**src/rtl/alu_mdu_ctrl.sv**
```systemverilog
// alu_mdu_ctrl: EX-stage ALU control decoder with an iterative RV32M/RV64M
// multiply/divide engine.
//   i_clk, i_rst         : clock, synchronous active-high reset
//   i_valid, i_flush     : EX holds a valid instruction / abort in-flight op
//   i_Funct7/3, i_ALUOp  : instruction fields and main-decoder class
//   i_rs1, i_rs2         : operands
//   o_ALUControlLines    : ALU operation (combinational)
//   o_mdu_sel            : instruction is an M-extension op (combinational)
//   o_stall              : freeze IF/ID/EX (combinational)
//   o_mdu_done           : one-cycle pulse, o_mdu_result valid
//   o_mdu_result         : registered MDU result
module alu_mdu_ctrl #(
  parameter int unsigned XLEN     = 32,
  parameter int unsigned ALUCTL_W = 4
) (
  input  logic                i_clk,
  input  logic                i_rst,
  input  logic                i_valid,
  input  logic                i_flush,
  input  logic [6:0]          i_Funct7,
  input  logic [2:0]          i_Funct3,
  input  logic [1:0]          i_ALUOp,
  input  logic [XLEN-1:0]     i_rs1,
  input  logic [XLEN-1:0]     i_rs2,
  output logic [ALUCTL_W-1:0] o_ALUControlLines,
  output logic                o_mdu_sel,
  output logic                o_stall,
  output logic                o_mdu_done,
  output logic [XLEN-1:0]     o_mdu_result
);

  localparam int unsigned CNT_W = $clog2(XLEN + 1);

  localparam logic [3:0] CTL_AND  = 4'b0000;
  localparam logic [3:0] CTL_OR   = 4'b0001;
  localparam logic [3:0] CTL_ADD  = 4'b0010;
  localparam logic [3:0] CTL_XOR  = 4'b0011;
  localparam logic [3:0] CTL_SLL  = 4'b0100;
  localparam logic [3:0] CTL_SRL  = 4'b0101;
  localparam logic [3:0] CTL_SUB  = 4'b0110;
  localparam logic [3:0] CTL_SLT  = 4'b0111;
  localparam logic [3:0] CTL_SRA  = 4'b1000;
  localparam logic [3:0] CTL_SLTU = 4'b1001;

  localparam logic [XLEN-1:0] MOST_NEG = {1'b1, {(XLEN-1){1'b0}}};

  typedef enum logic [1:0] {
    S_IDLE = 2'd0,
    S_BUSY = 2'd1,
    S_DONE = 2'd2
  } state_t;

  state_t state_q, state_d;

  logic [CNT_W-1:0]  cnt_q;
  logic [2:0]        op_q;
  logic              neg_q;
  logic [XLEN-1:0]   opa_q;
  logic [XLEN-1:0]   acc_hi_q;
  logic [XLEN-1:0]   acc_lo_q;

  logic [3:0]        ctl;
  logic              is_mdu;
  logic              accept;

  // funct3 -> ALU op; alt selects the SUB/SRA variants
  function automatic logic [3:0] f3_op(input logic [2:0] f3, input logic alt);
    case (f3)
      3'b000:  f3_op = alt ? CTL_SUB : CTL_ADD;
      3'b001:  f3_op = CTL_SLL;
      3'b010:  f3_op = CTL_SLT;
      3'b011:  f3_op = CTL_SLTU;
      3'b100:  f3_op = CTL_XOR;
      3'b101:  f3_op = alt ? CTL_SRA : CTL_SRL;
      3'b110:  f3_op = CTL_OR;
      default: f3_op = CTL_AND;
    endcase
  endfunction

  assign is_mdu    = (i_ALUOp == 2'b10) && (i_Funct7 == 7'h01);
  assign o_mdu_sel = is_mdu;
  assign accept    = (state_q == S_IDLE) && i_valid && is_mdu && !i_flush;

  // Base ALU control decode
  always_comb begin
    ctl = CTL_ADD;
    case (i_ALUOp)
      2'b00: ctl = CTL_ADD;
      2'b01: ctl = CTL_SUB;
      2'b10: begin
        if (i_Funct7 == 7'h00)      ctl = f3_op(i_Funct3, 1'b0);
        else if (i_Funct7 == 7'h20) ctl = f3_op(i_Funct3, 1'b1);
        else                        ctl = CTL_ADD;
      end
      default: begin
        if (i_Funct3 == 3'b000) ctl = CTL_ADD;
        else                    ctl = f3_op(i_Funct3, i_Funct7 == 7'h20);
      end
    endcase
  end

  assign o_ALUControlLines = ALUCTL_W'(ctl);

  // Operand signedness and magnitudes for the incoming op
  logic            sgn1, sgn2, rs1_neg, rs2_neg;
  logic [XLEN-1:0] rs1_mag, rs2_mag;
  logic            div_zero, div_ovf, fast;
  logic [XLEN-1:0] fast_result;

  always_comb begin
    sgn1 = (i_Funct3 == 3'b001) || (i_Funct3 == 3'b010) ||
           (i_Funct3 == 3'b100) || (i_Funct3 == 3'b110);
    sgn2 = (i_Funct3 == 3'b001) || (i_Funct3 == 3'b100) || (i_Funct3 == 3'b110);
    rs1_neg = sgn1 && i_rs1[XLEN-1];
    rs2_neg = sgn2 && i_rs2[XLEN-1];
    rs1_mag = rs1_neg ? (-i_rs1) : i_rs1;
    rs2_mag = rs2_neg ? (-i_rs2) : i_rs2;
    div_zero = (i_rs2 == '0);
    div_ovf  = ((i_Funct3 == 3'b100) || (i_Funct3 == 3'b110)) &&
               (i_rs1 == MOST_NEG) && (i_rs2 == '1);
    fast     = i_Funct3[2] && (div_zero || div_ovf);
    // funct3[1] distinguishes REM/REMU from DIV/DIVU
    if (i_Funct3[1]) fast_result = div_zero ? i_rs1 : '0;
    else             fast_result = div_zero ? '1 : i_rs1;
  end

  // One radix-2 iteration: shift-add multiply or restoring divide
  logic [XLEN:0]     mul_sum, div_shift, div_trial;
  logic [XLEN-1:0]   hi_n, lo_n, div_res;
  logic [2*XLEN-1:0] prod, prod_s;
  logic [XLEN-1:0]   iter_result;

  always_comb begin
    mul_sum   = {1'b0, acc_hi_q} + (acc_lo_q[0] ? {1'b0, opa_q} : '0);
    div_shift = {acc_hi_q, acc_lo_q[XLEN-1]};
    div_trial = div_shift - {1'b0, opa_q};
    if (op_q[2]) begin
      // A failed trial leaves a partial remainder below the divisor, so the
      // top bit of div_shift is zero whenever it is kept.
      hi_n = div_trial[XLEN] ? div_shift[XLEN-1:0] : div_trial[XLEN-1:0];
      lo_n = {acc_lo_q[XLEN-2:0], ~div_trial[XLEN]};
    end else begin
      hi_n = mul_sum[XLEN:1];
      lo_n = {mul_sum[0], acc_lo_q[XLEN-1:1]};
    end
    prod    = {hi_n, lo_n};
    prod_s  = neg_q ? (-prod) : prod;
    div_res = op_q[1] ? hi_n : lo_n;
    div_res = neg_q ? (-div_res) : div_res;
    if (op_q[2])              iter_result = div_res;
    else if (op_q == 3'b000)  iter_result = prod_s[XLEN-1:0];
    else                      iter_result = prod_s[2*XLEN-1:XLEN];
  end

  // FSM state register
  always_ff @(posedge i_clk) begin
    if (i_rst) state_q <= S_IDLE;
    else       state_q <= state_d;
  end

  // FSM next state
  always_comb begin
    state_d = state_q;
    case (state_q)
      S_IDLE: if (accept) state_d = fast ? S_DONE : S_BUSY;
      S_BUSY: begin
        if (i_flush)                  state_d = S_IDLE;
        else if (cnt_q == CNT_W'(1))  state_d = S_DONE;
      end
      S_DONE:  state_d = S_IDLE;
      default: state_d = S_IDLE;
    endcase
  end

  // FSM outputs
  always_comb begin
    o_stall    = 1'b0;
    o_mdu_done = 1'b0;
    case (state_q)
      S_IDLE:  o_stall    = i_valid && is_mdu;
      S_BUSY:  o_stall    = 1'b1;
      S_DONE:  o_mdu_done = 1'b1;
      default: ;
    endcase
  end

  // Datapath: operand latch, iteration, result write
  always_ff @(posedge i_clk) begin
    if (i_rst) begin
      cnt_q        <= '0;
      op_q         <= '0;
      neg_q        <= 1'b0;
      opa_q        <= '0;
      acc_hi_q     <= '0;
      acc_lo_q     <= '0;
      o_mdu_result <= '0;
    end else if (accept) begin
      op_q     <= i_Funct3;
      neg_q    <= (i_Funct3[2] && i_Funct3[1]) ? rs1_neg : (rs1_neg ^ rs2_neg);
      opa_q    <= i_Funct3[2] ? rs2_mag : rs1_mag;
      acc_lo_q <= i_Funct3[2] ? rs1_mag : rs2_mag;
      acc_hi_q <= '0;
      if (fast) begin
        cnt_q        <= '0;
        o_mdu_result <= fast_result;
      end else begin
        cnt_q <= CNT_W'(XLEN);
      end
    end else if (state_q == S_BUSY) begin
      if (i_flush) begin
        cnt_q <= '0;
      end else begin
        acc_hi_q <= hi_n;
        acc_lo_q <= lo_n;
        cnt_q    <= cnt_q - CNT_W'(1);
        if (cnt_q == CNT_W'(1)) o_mdu_result <= iter_result;
      end
    end
  end

endmodule
```
**config.mk**
```make
export PLATFORM = asap7
export DESIGN_NAME = alu_mdu_ctrl
export DESIGN_NICKNAME = d
export VERILOG_FILES = /design/src/rtl/alu_mdu_ctrl.sv
export SDC_FILE = /design/constraint.sdc
export NUM_CORES = 1
export LEC_CHECK = 0
export BUFFER_PORTS_ARGS = -buffer_cell BUFx2_ASAP7_75t_R
export CELL_PAD_IN_SITES_DETAIL_PLACEMENT = 0
export CELL_PAD_IN_SITES_GLOBAL_PLACEMENT = 1
export CORE_UTILIZATION = 40
export CORNER = TC
export DETAILED_ROUTE_END_ITERATION = 10
export GPL_TIMING_DRIVEN = 0
export PLACE_DENSITY_LB_ADDON = 0.1
export RECOVER_POWER = 100
export SYNTH_ARGS = -nofsm -noshare
export SYNTH_HDL_FRONTEND = slang
export SYNTH_SLANG_ARGS = --single-unit
```
**constraint.sdc**
```tcl
# times in ps, capacitances in fF
create_clock -name i_clk -period 720 [get_ports i_clk]
set_input_delay 144 -clock i_clk [delete_from_list [all_inputs] [get_ports i_clk]]
set_output_delay 144 -clock i_clk [all_outputs]
set_load 1 [all_outputs]
```
==> run_results.csv, run 1 <==
group,metric,value,unit
status,status,"finished with violations",
status,violations,"negative setup slack",
layout,antenna-diode-count,0,
timing,hold_viol,0,
yosys,synth_fp_nets,2885,
floorplanning,dieArea,915,µm²
timing,fin_crit,732,ps
timing,setup_viol,15,
worst_setup_path,crit_end,"o_mdu_result[18]",
yosys,synth_fa_ha_area_frac,0.0255,
grt,grt_start_max_net_pins,17,
grt,grt_overflow,0,
drt,drc,0,
worst_setup_path,critPathCaptureType,"flip-flop",
clock_network,cts-root-buf,"BUFx8",
layout,drive_gt1_frac,0.503,
worst_setup_path,crit_path_start,"opa_q[26]",
layout,utilization,0.449,
clock_network,numCtsBuffers,17,
worst_setup_path,rr_startpoint,"opa_q[26]",
layout,area_growth,11.4,%
worst_setup_path,rr_endpoint,"o_mdu_result[18]",
floorplanning,dieWidth,30.3,µm
grt,track_usage,0.164,
timing,fmax,1370,MHz
grt,grtUsagem3,0.321,
yosys,syn_area,319,µm²
yosys,yosysWarnings,1,
yosys,synth_simple_gate_area_frac,0.308,
placed_design,dp_hpwl,10600,µm
worst_setup_path,worstPathArrival,796,ps
clock_network,htree_levels,4,
clock_network,cts_buffer_depth,2,
clock_network,cts_tree,"built",
placed_design,place.gp.congestion,0.669,
grt,first_global_vias,25660,
timing,hold_ws,58.2,ps
worst_setup_path,cp-start-kind,"flip-flop",
floorplanning,core,792,µm²
grt,gr-usage-m4,0.0616,
drt,drtPass1Iterations,4,
yosys,async_reset_ff_frac,0,
yosys,syn_area_per_cell,0.114,µm²
layout,fillers,4321,
yosys,synthXorXnorAreaFrac,0.138,
timing,slew_viol_final,0,
clock_network,clkTransAtPathRegs,17,ps
worst_setup_path,crit_type,"flip-flop to flip-flop",
timing,skew,8.71,ps
power_and_ir_drop,power,0.676,mW
worst_setup_path,rr_worst_depth,19,
timing,tightest_slew,108,ps
drt,via_per_inst,9.29,
run,max_cap_viol_count,0,
layout,nNetsFinal,3112,
power_and_ir_drop,p_per_area,1900,nW/µm²
power_and_ir_drop,p_leak,431,nW
floorplanning,die_y,30.3,µm
power_and_ir_drop,peakVddDrop,0.00203,V
yosys,synth_comb_area_leader,"compound AO/OA/AOI/OAI gates",
worst_setup_path,cp.required,784,ps
floorplanning,io_pins,119,
drt,antenna_left,0,
worst_setup_path,r2r_setup_slack,-12,ps
timing,setup_ws,-11.6,ps
yosys,synth-seq-area-share,0.128,
timing,period_share,1.02,
yosys,synth_flop_cell,"DFFHQNx1",
floorplanning,rows,104,
placed_design,place_ws,-118,ps
drt,wl_per_cell,3.96,µm
yosys,synth_compound_area_frac,0.328,
worst_setup_path,cp_max_fo,10,
drt,num_vias,30690,
yosys,yosys.cell_types.count,43,
floorplanning,initial_core_util,0.403,
timing,slew_headroom,0.663,
grt,grt_busiest_layer,"M2",
drt,routed_wl,13100,µm
yosys,ys_ff_latch,140,
yosys,syn_inst,2803,
drt,drt_iter0_drc,791,
timing,rsz0062_at_grt,"yes",
placed_design,io_buffers,116,
clock_network,cts.sinks,140,
min_path,hold_path.class,"flip-flop to flip-flop",
grt,grt_pass1_wl,17700,µm
clock_network,clock_latency,87,ps
grt,m2_usage,0.381,
worst max-delay path: stages, from the launching register on:
cell and delay, ps:
DFFHQNx1 49, BUFx2 34, XNOR2x2 47, AND2x2 24, AO32x2 43, NAND2x1 15
AND4x2 49, OA21x2 30, BUFx6f 21, XNOR2x2 47, BUFx2 42, OA22x2 45
NAND2x2 26, AND3x1 30, AND4x2 45, AO21x1 24, XNOR2x2 39, OA211x2 33
OR3x1 34, AOI221x1 17
cells in the mapped netlist, types with 60 or more instances:
library cell | n | area, µm²
AO21x1 | 245 | 21.4
XNOR2x2 | 225 | 36.1
BUFx2 | 223 | 16.3
NAND2x1 | 196 | 17.1
AND2x2 | 186 | 16.3
OA21x2 | 174 | 17.8
OA211x2 | 164 | 19.1
AND3x1 | 142 | 12.4
DFFHQNx1 | 140 | 40.8
INVx1 | 139 | 6.08
NOR2x1 | 123 | 10.8
OR3x1 | 111 | 9.71
OR2x2 | 94 | 8.22
AND4x1 | 73 | 7.45
OAI21x1 | 61 | 7.12
OR4x1 | 60 | 6.12
cells in the final DEF, fill, tap and decap left out, types with 17 or more instances in the layout:
cell,instances
BUFx2,314
MAJx2,59
AND2x2,185
AND3x1,136
AO22x1,24
OA211x2,164
AOI211x1,52
NAND2x1,193
OA21x2,174
INVx1,125
OR2x2,94
OR5x1,30
BUFx3,103
AO221x1,32
OR4x1,59
AOI21x1,54
XOR2x2,49
DFFHQNx1,137
XNOR2x2,225
BUFx6f,17
OR3x1,110
OAI21x1,61
AND4x1,66
NOR2x1,121
AO21x1,241
AO31x2,18
metal layers:
metal  wire [µm]  up-vias
M7             0        -
M6             7        0
M5           401        4
M3          6080     2580
M1             -    10578
M2          4990    17258
M4          1620      270
sequential cells by signal, summed over array words and instances (netlist names):
signal and cells:
acc_hi_q 32, acc_lo_q 32, cnt_q 6, neg_q 1, o_mdu_result 32, op_q 3, opa_q 32, state_q 2
area by class of cell:
class,count,area [µm²],share of cell area
clock buffer,22,6.81,0.0191
clock inverter,10,1.69,0.00476
sequential,140,40.9,0.115
timing repair buffer,213,17.5,0.0492
multi-input combinational,2289,256,0.720
buffer,230,18.7,0.0526
tap,261,7.61,0.0214
inverter,139,6.30,0.0177
metrics by stage:
step,std cells,area (µm²),TNS [ps]
3_3_place_gp,3180,337,-3265
2_1_floorplan,2803,321,-147
6_report,3304,356,-84.3
4_1_cts,3265,351,-6.33
5_1_grt,3304,356,-186
3_5_place_dp,3180,337,-3403
cell families after synthesis:
logic type	count (synthesis)
buf+inv	374
compound gates	893
simple gates	1061
xor+xnor	274
fa+ha+maj	61
flops	140
how the worst min path moves through the flow:
stage          cells past startpoint  slack, ps             start               end
6_report                           1         58  o_mdu_result[30]  o_mdu_result[30]
5_1_grt                            1         61  o_mdu_result[30]  o_mdu_result[30]
4_1_cts                            1         59  o_mdu_result[30]  o_mdu_result[30]
3_5_place_dp                       1         59  o_mdu_result[30]  o_mdu_result[30]
3_3_place_gp                       1         59  o_mdu_result[30]  o_mdu_result[30]
2_1_floorplan                      1         56  o_mdu_result[30]  o_mdu_result[30]
power breakdown:
part | internal, mW | leakage (nW) | total [mW] | switching [mW]
Sequential | 0.232 | 30.8 | 0.232 | 0.000115
Combinational | 0.0459 | 388 | 0.103 | 0.0571
Clock | 0.211 | 12.1 | 0.341 | 0.130
Total | 0.489 | 431 | 0.676 | 0.187
what timing repair did:
| action | 4_1_cts | 5_1_grt |
|---|---|---|
| setup endpoints to repair | 32 | 23 |
| hold buffers | 0 | 0 |
| resized for setup | 59 | 36 |
| pin swaps | 49 | 71 |
| cloned | 2 | 3 |
| setup buffers | 54 | 38 |
Power figures use the tool's default switching activity.
==> inputs of run 2 (changes only) <==
--- a/config.mk
+++ b/config.mk
@@ -8,6 +8,7 @@
 export BUFFER_PORTS_ARGS = -buffer_cell BUFx2_ASAP7_75t_R
 export CELL_PAD_IN_SITES_DETAIL_PLACEMENT = 0
 export CELL_PAD_IN_SITES_GLOBAL_PLACEMENT = 1
+export CORE_MARGIN = 0.5
 export CORE_UTILIZATION = 40
 export CORNER = TC
 export DETAILED_ROUTE_END_ITERATION = 10
==> run 2 against run 1 <==
Against the previous run:
- the flow still finishes with violations (negative setup slack)
- combinational power barely moved
- worst hold slack improved by 1.5 ps
- fmax down 0.56%
- final area decreased by 0.24%
- count of clock-buffer cells in the layout is the same
- first-iteration DRC count shrank 3.3%
- clock power shrank 4%
- global-route usage is 1.2 points higher
==> run_results.csv, run 2 (synthesis results as in run 1) <==
group,metric,value,unit
power_and_ir_drop,power_frac_seq,0.350,
layout,stdcell_area,355,µm²
layout,mostFrequentLayoutCells,"BUFx2 (319), AO21x1 (241), XNOR2x2 (225)",
power_and_ir_drop,internal-power,0.479,mW
floorplanning,rows,104,
placed_design,place.gp.congestion,0.664,
drt,routed_wl,12900,µm
worst_setup_path,path_delay_family,"simple AND/OR/NAND/NOR gates",
drt,wl_m2,5000,µm
timing,slew_viol_final,0,
worst_setup_path,cpMostUsedCell,"AND4x1",
worst_setup_path,rr_worst_depth,20,
worst_setup_path,crit_chain,"INVx1 > AND2x2 > AO221x1 > BUFx2 > OR3x1 > OA21x2 > BUFx6f > BUFx12f > BUFx4f > AND5x1 > AO221x2 > OAI21x1 > BUFx3 > AND4x1 > AND4x1 > OA211x2 > OA21x2 > XNOR2x2 > OR4x1 > AND4x1",
worst_setup_path,cpMaxStageDelayCell,"DFFHQNx1",
power_and_ir_drop,p_comb_frac,0.157,
drt,num_vias,30797,
floorplanning,dieWidth,29.3,µm
placed_design,dp_hpwl,10500,µm
clock_network,cts_buffer_depth,2,
power_and_ir_drop,p_leak,430,nW
timing,rsz0062_at_grt,"yes",
grt,grt_pass1_wl,17500,µm
placed_design,postPlaceCellArea,337,µm²
worst_setup_path,critPathMaxStageDelay,78,ps
worst_setup_path,crit_cells,20,
worst_setup_path,cp_max_fo,10,
floorplanning,initial_core_util,0.403,
drt,via_per_inst,9.34,
clock_network,cts-root-buf,"BUFx8",
floorplanning,core,792,µm²
timing,setup_viol,7,
clock_network,htree_levels,4,
worst_setup_path,critPathCaptureType,"flip-flop",
placed_design,io_buffers,116,
worst_setup_path,cp-start-kind,"flip-flop",
worst_setup_path,cp_num_buf_inv,6,
layout,drive_gt1_frac,0.501,
timing,skew,8.43,ps
timing,fmax,1360,MHz
timing,hold_viol,0,
timing,setup_tns,-63.8,ps
grt,grt_start_max_net_pins,20,
clock_network,cts.sinks,140,
clock_network,clock_latency,87,ps
power_and_ir_drop,p_sw,0.182,mW
power_and_ir_drop,p_clk_frac,0.493,
drt,wl_m3,6030,µm
worst_setup_path,cp.required,800,ps
drt,dr_wl_m4,1560,µm
timing,slew_headroom,0.629,
grt,grt_overflow,0,
power_and_ir_drop,power,0.662,mW
power_and_ir_drop,peakVddDrop,0.00217,V
power_and_ir_drop,swShare,0.275,
floorplanning,die_y,29.3,µm
floorplanning,dieArea,856,µm²
timing,setup_ws,-15.8,ps
clock_network,cts_tree,"built",
timing,fin_crit,736,ps
floorplanning,io_pins,119,
drt,drtPass1Iterations,4,
min_path,hold_path.class,"flip-flop to flip-flop",
worst_setup_path,crit_type,"flip-flop to flip-flop",
power_and_ir_drop,p_per_area,1870,nW/µm²
grt,track_usage,0.176,
layout,nNetsFinal,3105,
worst_setup_path,worstPathArrival,816,ps
layout,antenna-diode-count,0,
layout,layout_commonest_cell,"BUFx2",
clock_network,numCtsBuffers,17,
layout,utilization,0.448,
drt,wl_per_cell,3.92,µm
grt,first_global_vias,25508,
min_path,hold_depth,1,
drt,antenna_left,0,
timing,period_share,1.02,
status,status,"finished with violations",
drt,drt_iter0_drc,765,
clock_network,clkTransAtPathRegs,14,ps
drt,drc,0,
status,violations,"negative setup slack",
layout,area_growth,11.1,%
timing,tightest_slew,119,ps
timing,hold_ws,59.6,ps
run,max_cap_viol_count,0,
==> run 2: final timing paths <==
path                                       start                to  slack, ps
worst min-delay path            o_mdu_result[30]  o_mdu_result[30]         60
worst max-delay path                   opa_q[15]  o_mdu_result[24]        -16
worst max register to register         opa_q[15]  o_mdu_result[24]        -16
worst min register to register  o_mdu_result[30]  o_mdu_result[30]         60
==> run 2: through the flow <==
stage	std cells	setup slack (ps)
final	3296	-15.8
after global routing	3296	-17.1
after floorplan	2803	-15.7
after detailed placement	3180	-122
after global placement	3180	-114
after CTS	3255	1.14
==> run 2: timing repair <==
item | 4_1_cts | 5_1_grt
setup buffers | 47 | 40
pin swaps | 32 | 59
gates cloned | 2 | 2
gates resized for setup | 59 | 35
setup endpoints to repair | 32 | 26
hold buffers | 0 | 0
hold endpoints to repair | 0 | 0
==> run 2: area by class of cell <==
| type | instances | area, µm² |
|---|---|---|
| tap | 261 | 7.61 |
| clock inverter | 9 | 1.08 |
| timing repair buffer | 206 | 16.7 |
| inverter | 139 | 6.24 |
| buffer | 230 | 18.9 |
| fill | 4300 | 437 |
| sequential | 140 | 40.9 |
| multi-input combinational | 2289 | 257 |
| clock buffer | 22 | 6.58 |
==> run 2: metal layers <==
metal  global-route usage  vias up  part of all wire
M1                      -    10563                 -
M2                  0.421    17398              0.39
M3                  0.345     2526              0.47
M4                 0.0576      300              0.12
M5                 0.0318       10             0.025
M6                      0        0           0.00046
M7                      0        -                 0
==> run 2: power groups by stage <==
stage	sequential [mW]	clock [mW]	combinational (mW)
6_report	0.232	0.326	0.104
5_1_grt	0.232	0.335	0.106
4_1_cts	0.232	0.325	0.100
3_5_place_dp	0.239	0	0.0985
3_3_place_gp	0.239	0	0.0982
2_1_floorplan	0.239	0	0.0683
==> inputs of run 3 (changes only) <==
--- a/config.mk
+++ b/config.mk
@@ -11,6 +11,7 @@
 export CORE_MARGIN = 0.5
 export CORE_UTILIZATION = 40
 export CORNER = TC
+export CTS_BUF_LIST = BUFx16f_ASAP7_75t_R
 export DETAILED_ROUTE_END_ITERATION = 10
 export GPL_TIMING_DRIVEN = 0
 export PLACE_DENSITY_LB_ADDON = 0.1
==> run 3 against run 2 <==
Against the previous run:
- first-iteration DRC count decreased by 6.7%
- via count increased by 0.22%
- non-clock buffer count decreased by 12
- flip-flop and latch count unchanged
- worst setup slack got worse by 4.6 ps
- highest routed layer unchanged
- largest cell class unchanged
- wire length decreased by 0.19%
- worst hold slack improved by 0.096 ps
- the flow still finishes with violations (negative setup slack)
- sequential share of layout area about the same
- die area unchanged
- fmax decreased by 0.62%
- final area decreased by 0.30%
- final cell count decreased by 0.36%
==> run_results.csv, run 3 (synthesis results as in run 1) <==
group,metric,value,unit
layout,utilization,0.447,
timing,period_share,1.03,
placed_design,dp_hpwl,10500,µm
drt,routed_wl,12900,µm
drt,drc,0,
power_and_ir_drop,p_comb_frac,0.159,
worst_setup_path,cpMostUsedCell,"AND4x1",
timing,slew_viol_final,0,
clock_network,hold_buffers,0,
worst_setup_path,rr_worst_depth,20,
grt,grt_overflow,0,
power_and_ir_drop,internal-power,0.466,mW
timing,slew_headroom,0.622,
timing,hold_viol,0,
grt,first_global_vias,25494,
drt,via_per_inst,9.40,
clock_network,cts-root-buf,"BUFx16f",
power_and_ir_drop,peakVddDrop,0.00247,V
worst_setup_path,cp_max_fo,10,
placed_design,postPlaceCellArea,337,µm²
timing,tightest_slew,121,ps
worst_setup_path,worstPathArrival,800,ps
status,violations,"negative setup slack",
layout,mostFrequentLayoutCells,"BUFx2 (314), AO21x1 (241), XNOR2x2 (225)",
run,max_cap_viol_count,0,
worst_setup_path,critPathMaxStageDelay,77,ps
layout,drive_gt1_frac,0.501,
layout,antenna-diode-count,0,
worst_setup_path,critPathCaptureType,"flip-flop",
timing,rsz0062_at_grt,"yes",
worst_setup_path,cpMaxStageDelayCell,"DFFHQNx1",
placed_design,io_buffers,116,
worst_setup_path,rr_endpoint,"o_mdu_result[24]",
min_path,min-delay-start,"o_mdu_result[30]",
floorplanning,core,792,µm²
drt,drt_iter0_drc,714,
timing,skew,7.84,ps
worst_setup_path,cp.required,779,ps
worst_setup_path,cp-start-kind,"flip-flop",
worst_setup_path,crit_chain,"INVx1 > AND2x2 > AO221x1 > BUFx2 > OR3x1 > OA21x2 > BUFx6f > BUFx12f > BUFx4f > AND5x1 > AO221x2 > OAI21x1 > BUFx3 > AND4x1 > AND4x1 > OA211x2 > OA21x2 > XNOR2x2 > OR4x1 > AND4x1",
min_path,min_to,"o_mdu_result[30]",
clock_network,htree_levels,4,
grt,grt_start_max_net_pins,20,
worst_setup_path,rr_startpoint,"opa_q[15]",
layout,layout_commonest_cell,"BUFx2",
layout,area_growth,10.8,%
min_path,hold_depth,1,
timing,setup_tns,-92.7,ps
floorplanning,initial_core_util,0.403,
timing,setup_viol,9,
grt,track_usage,0.176,
power_and_ir_drop,p_sw,0.181,mW
drt,antenna_left,0,
clock_network,clock_latency,66,ps
power_and_ir_drop,power,0.647,mW
clock_network,cts_buffer_depth,2,
drt,num_vias,30864,
timing,fin_crit,740,ps
floorplanning,dieArea,856,µm²
clock_network,numCtsBuffers,17,
power_and_ir_drop,power_frac_seq,0.359,
drt,wl_per_cell,3.93,µm
floorplanning,die_y,29.3,µm
floorplanning,io_pins,119,
timing,setup_ws,-20.3,ps
power_and_ir_drop,p_leak,427,nW
clock_network,cts.sinks,140,
clock_network,clkTransAtPathRegs,15,ps
worst_setup_path,crit_type,"flip-flop to flip-flop",
layout,nNetsFinal,3093,
power_and_ir_drop,p_per_area,1830,nW/µm²
worst_setup_path,r2r_setup_slack,-20,ps
power_and_ir_drop,swShare,0.280,
floorplanning,rows,104,
status,status,"finished with violations",
layout,stdcell_area,354,µm²
floorplanning,dieWidth,29.3,µm
timing,fmax,1350,MHz
power_and_ir_drop,p_clk_frac,0.482,
drt,drtPass1Iterations,4,
placed_design,place.gp.congestion,0.664,
clock_network,cts_tree,"built",
grt,grt_pass1_wl,17500,µm
min_path,hold_path.class,"flip-flop to flip-flop",
==> run 3: area by class of cell <==
type                            instances  area, µm²
Multi-Input combinational cell       2289        257
Buffer                                230       18.8
Sequential cell                       140       40.9
Fill cell                            4279        438
Timing Repair Buffer                  194       15.6
Clock buffer                           19       6.09
Tap cell                              261       7.61
Clock inverter                         12       1.24
Inverter                              139       6.28
==> run 3: power groups by stage <==
stage / Clock (mW) / Combinational [mW] / Sequential, mW
after global routing: 0.321 / 0.105 / 0.232
after floorplan: 0 / 0.0683 / 0.239
after global placement: 0 / 0.0982 / 0.239
after detailed placement: 0 / 0.0985 / 0.239
final: 0.312 / 0.103 / 0.232
after CTS: 0.311 / 0.100 / 0.233
==> run 3: timing repair <==
| item | in CTS | in global routing |
|---|---|---|
| setup buffers | 47 | 29 |
| setup endpoints to repair | 32 | 32 |
| resized for setup | 60 | 38 |
| cloned | 2 | 0 |
| pin swaps | 40 | 55 |
==> run 3: critical path: cells and delay by family, from the launching register on <==
kind,cells,cell delay (ps)
DFF,1,77
xor gates and xnor gates,1,36
AOI/OAI and AO/OA,6,196
buffers and inverters,6,163
and+or+nand+nor,7,243
==> run 3: per-layer routing <==
metal | vias to the layer above | track usage | wire, µm
M1 | 10538 | - | -
M2 | 17451 | 0.424 | 5010
M3 | 2587 | 0.345 | 6020
M4 | 282 | 0.0535 | 1560
M5 | 6 | 0.0307 | 308
M6 | 0 | 0 | 2
M7 | - | 0 | 0
==> run 3: metrics by stage <==
| stage | worst slack, ps | hold slack, ps | std cells |
|---|---|---|---|
| after floorplan | -15.7 | 56.4 | 2803 |
| after global placement | -114 | 58.6 | 3180 |
| after detailed placement | -122 | 60.8 | 3180 |
| after CTS | -0.910 | 61.1 | 3255 |
| after global routing | -18.1 | 62.7 | 3284 |
| final | -20.3 | 59.7 | 3284 |
==> run 3: worst max path at each step <==
stage	startpoint	end	slack, ps	cells past startpoint
floorplan	acc_lo_q[0]	o_mdu_result[24]	-16	25
global route	acc_lo_q[0]	o_mdu_result[24]	-18	22
finish	opa_q[15]	o_mdu_result[24]	-20	20
global placement	acc_lo_q[31]	o_mdu_result[24]	-114	21
detailed placement	acc_lo_q[31]	o_mdu_result[24]	-122	21
CTS	acc_hi_q[0]	o_mdu_result[23]	-0.9	18
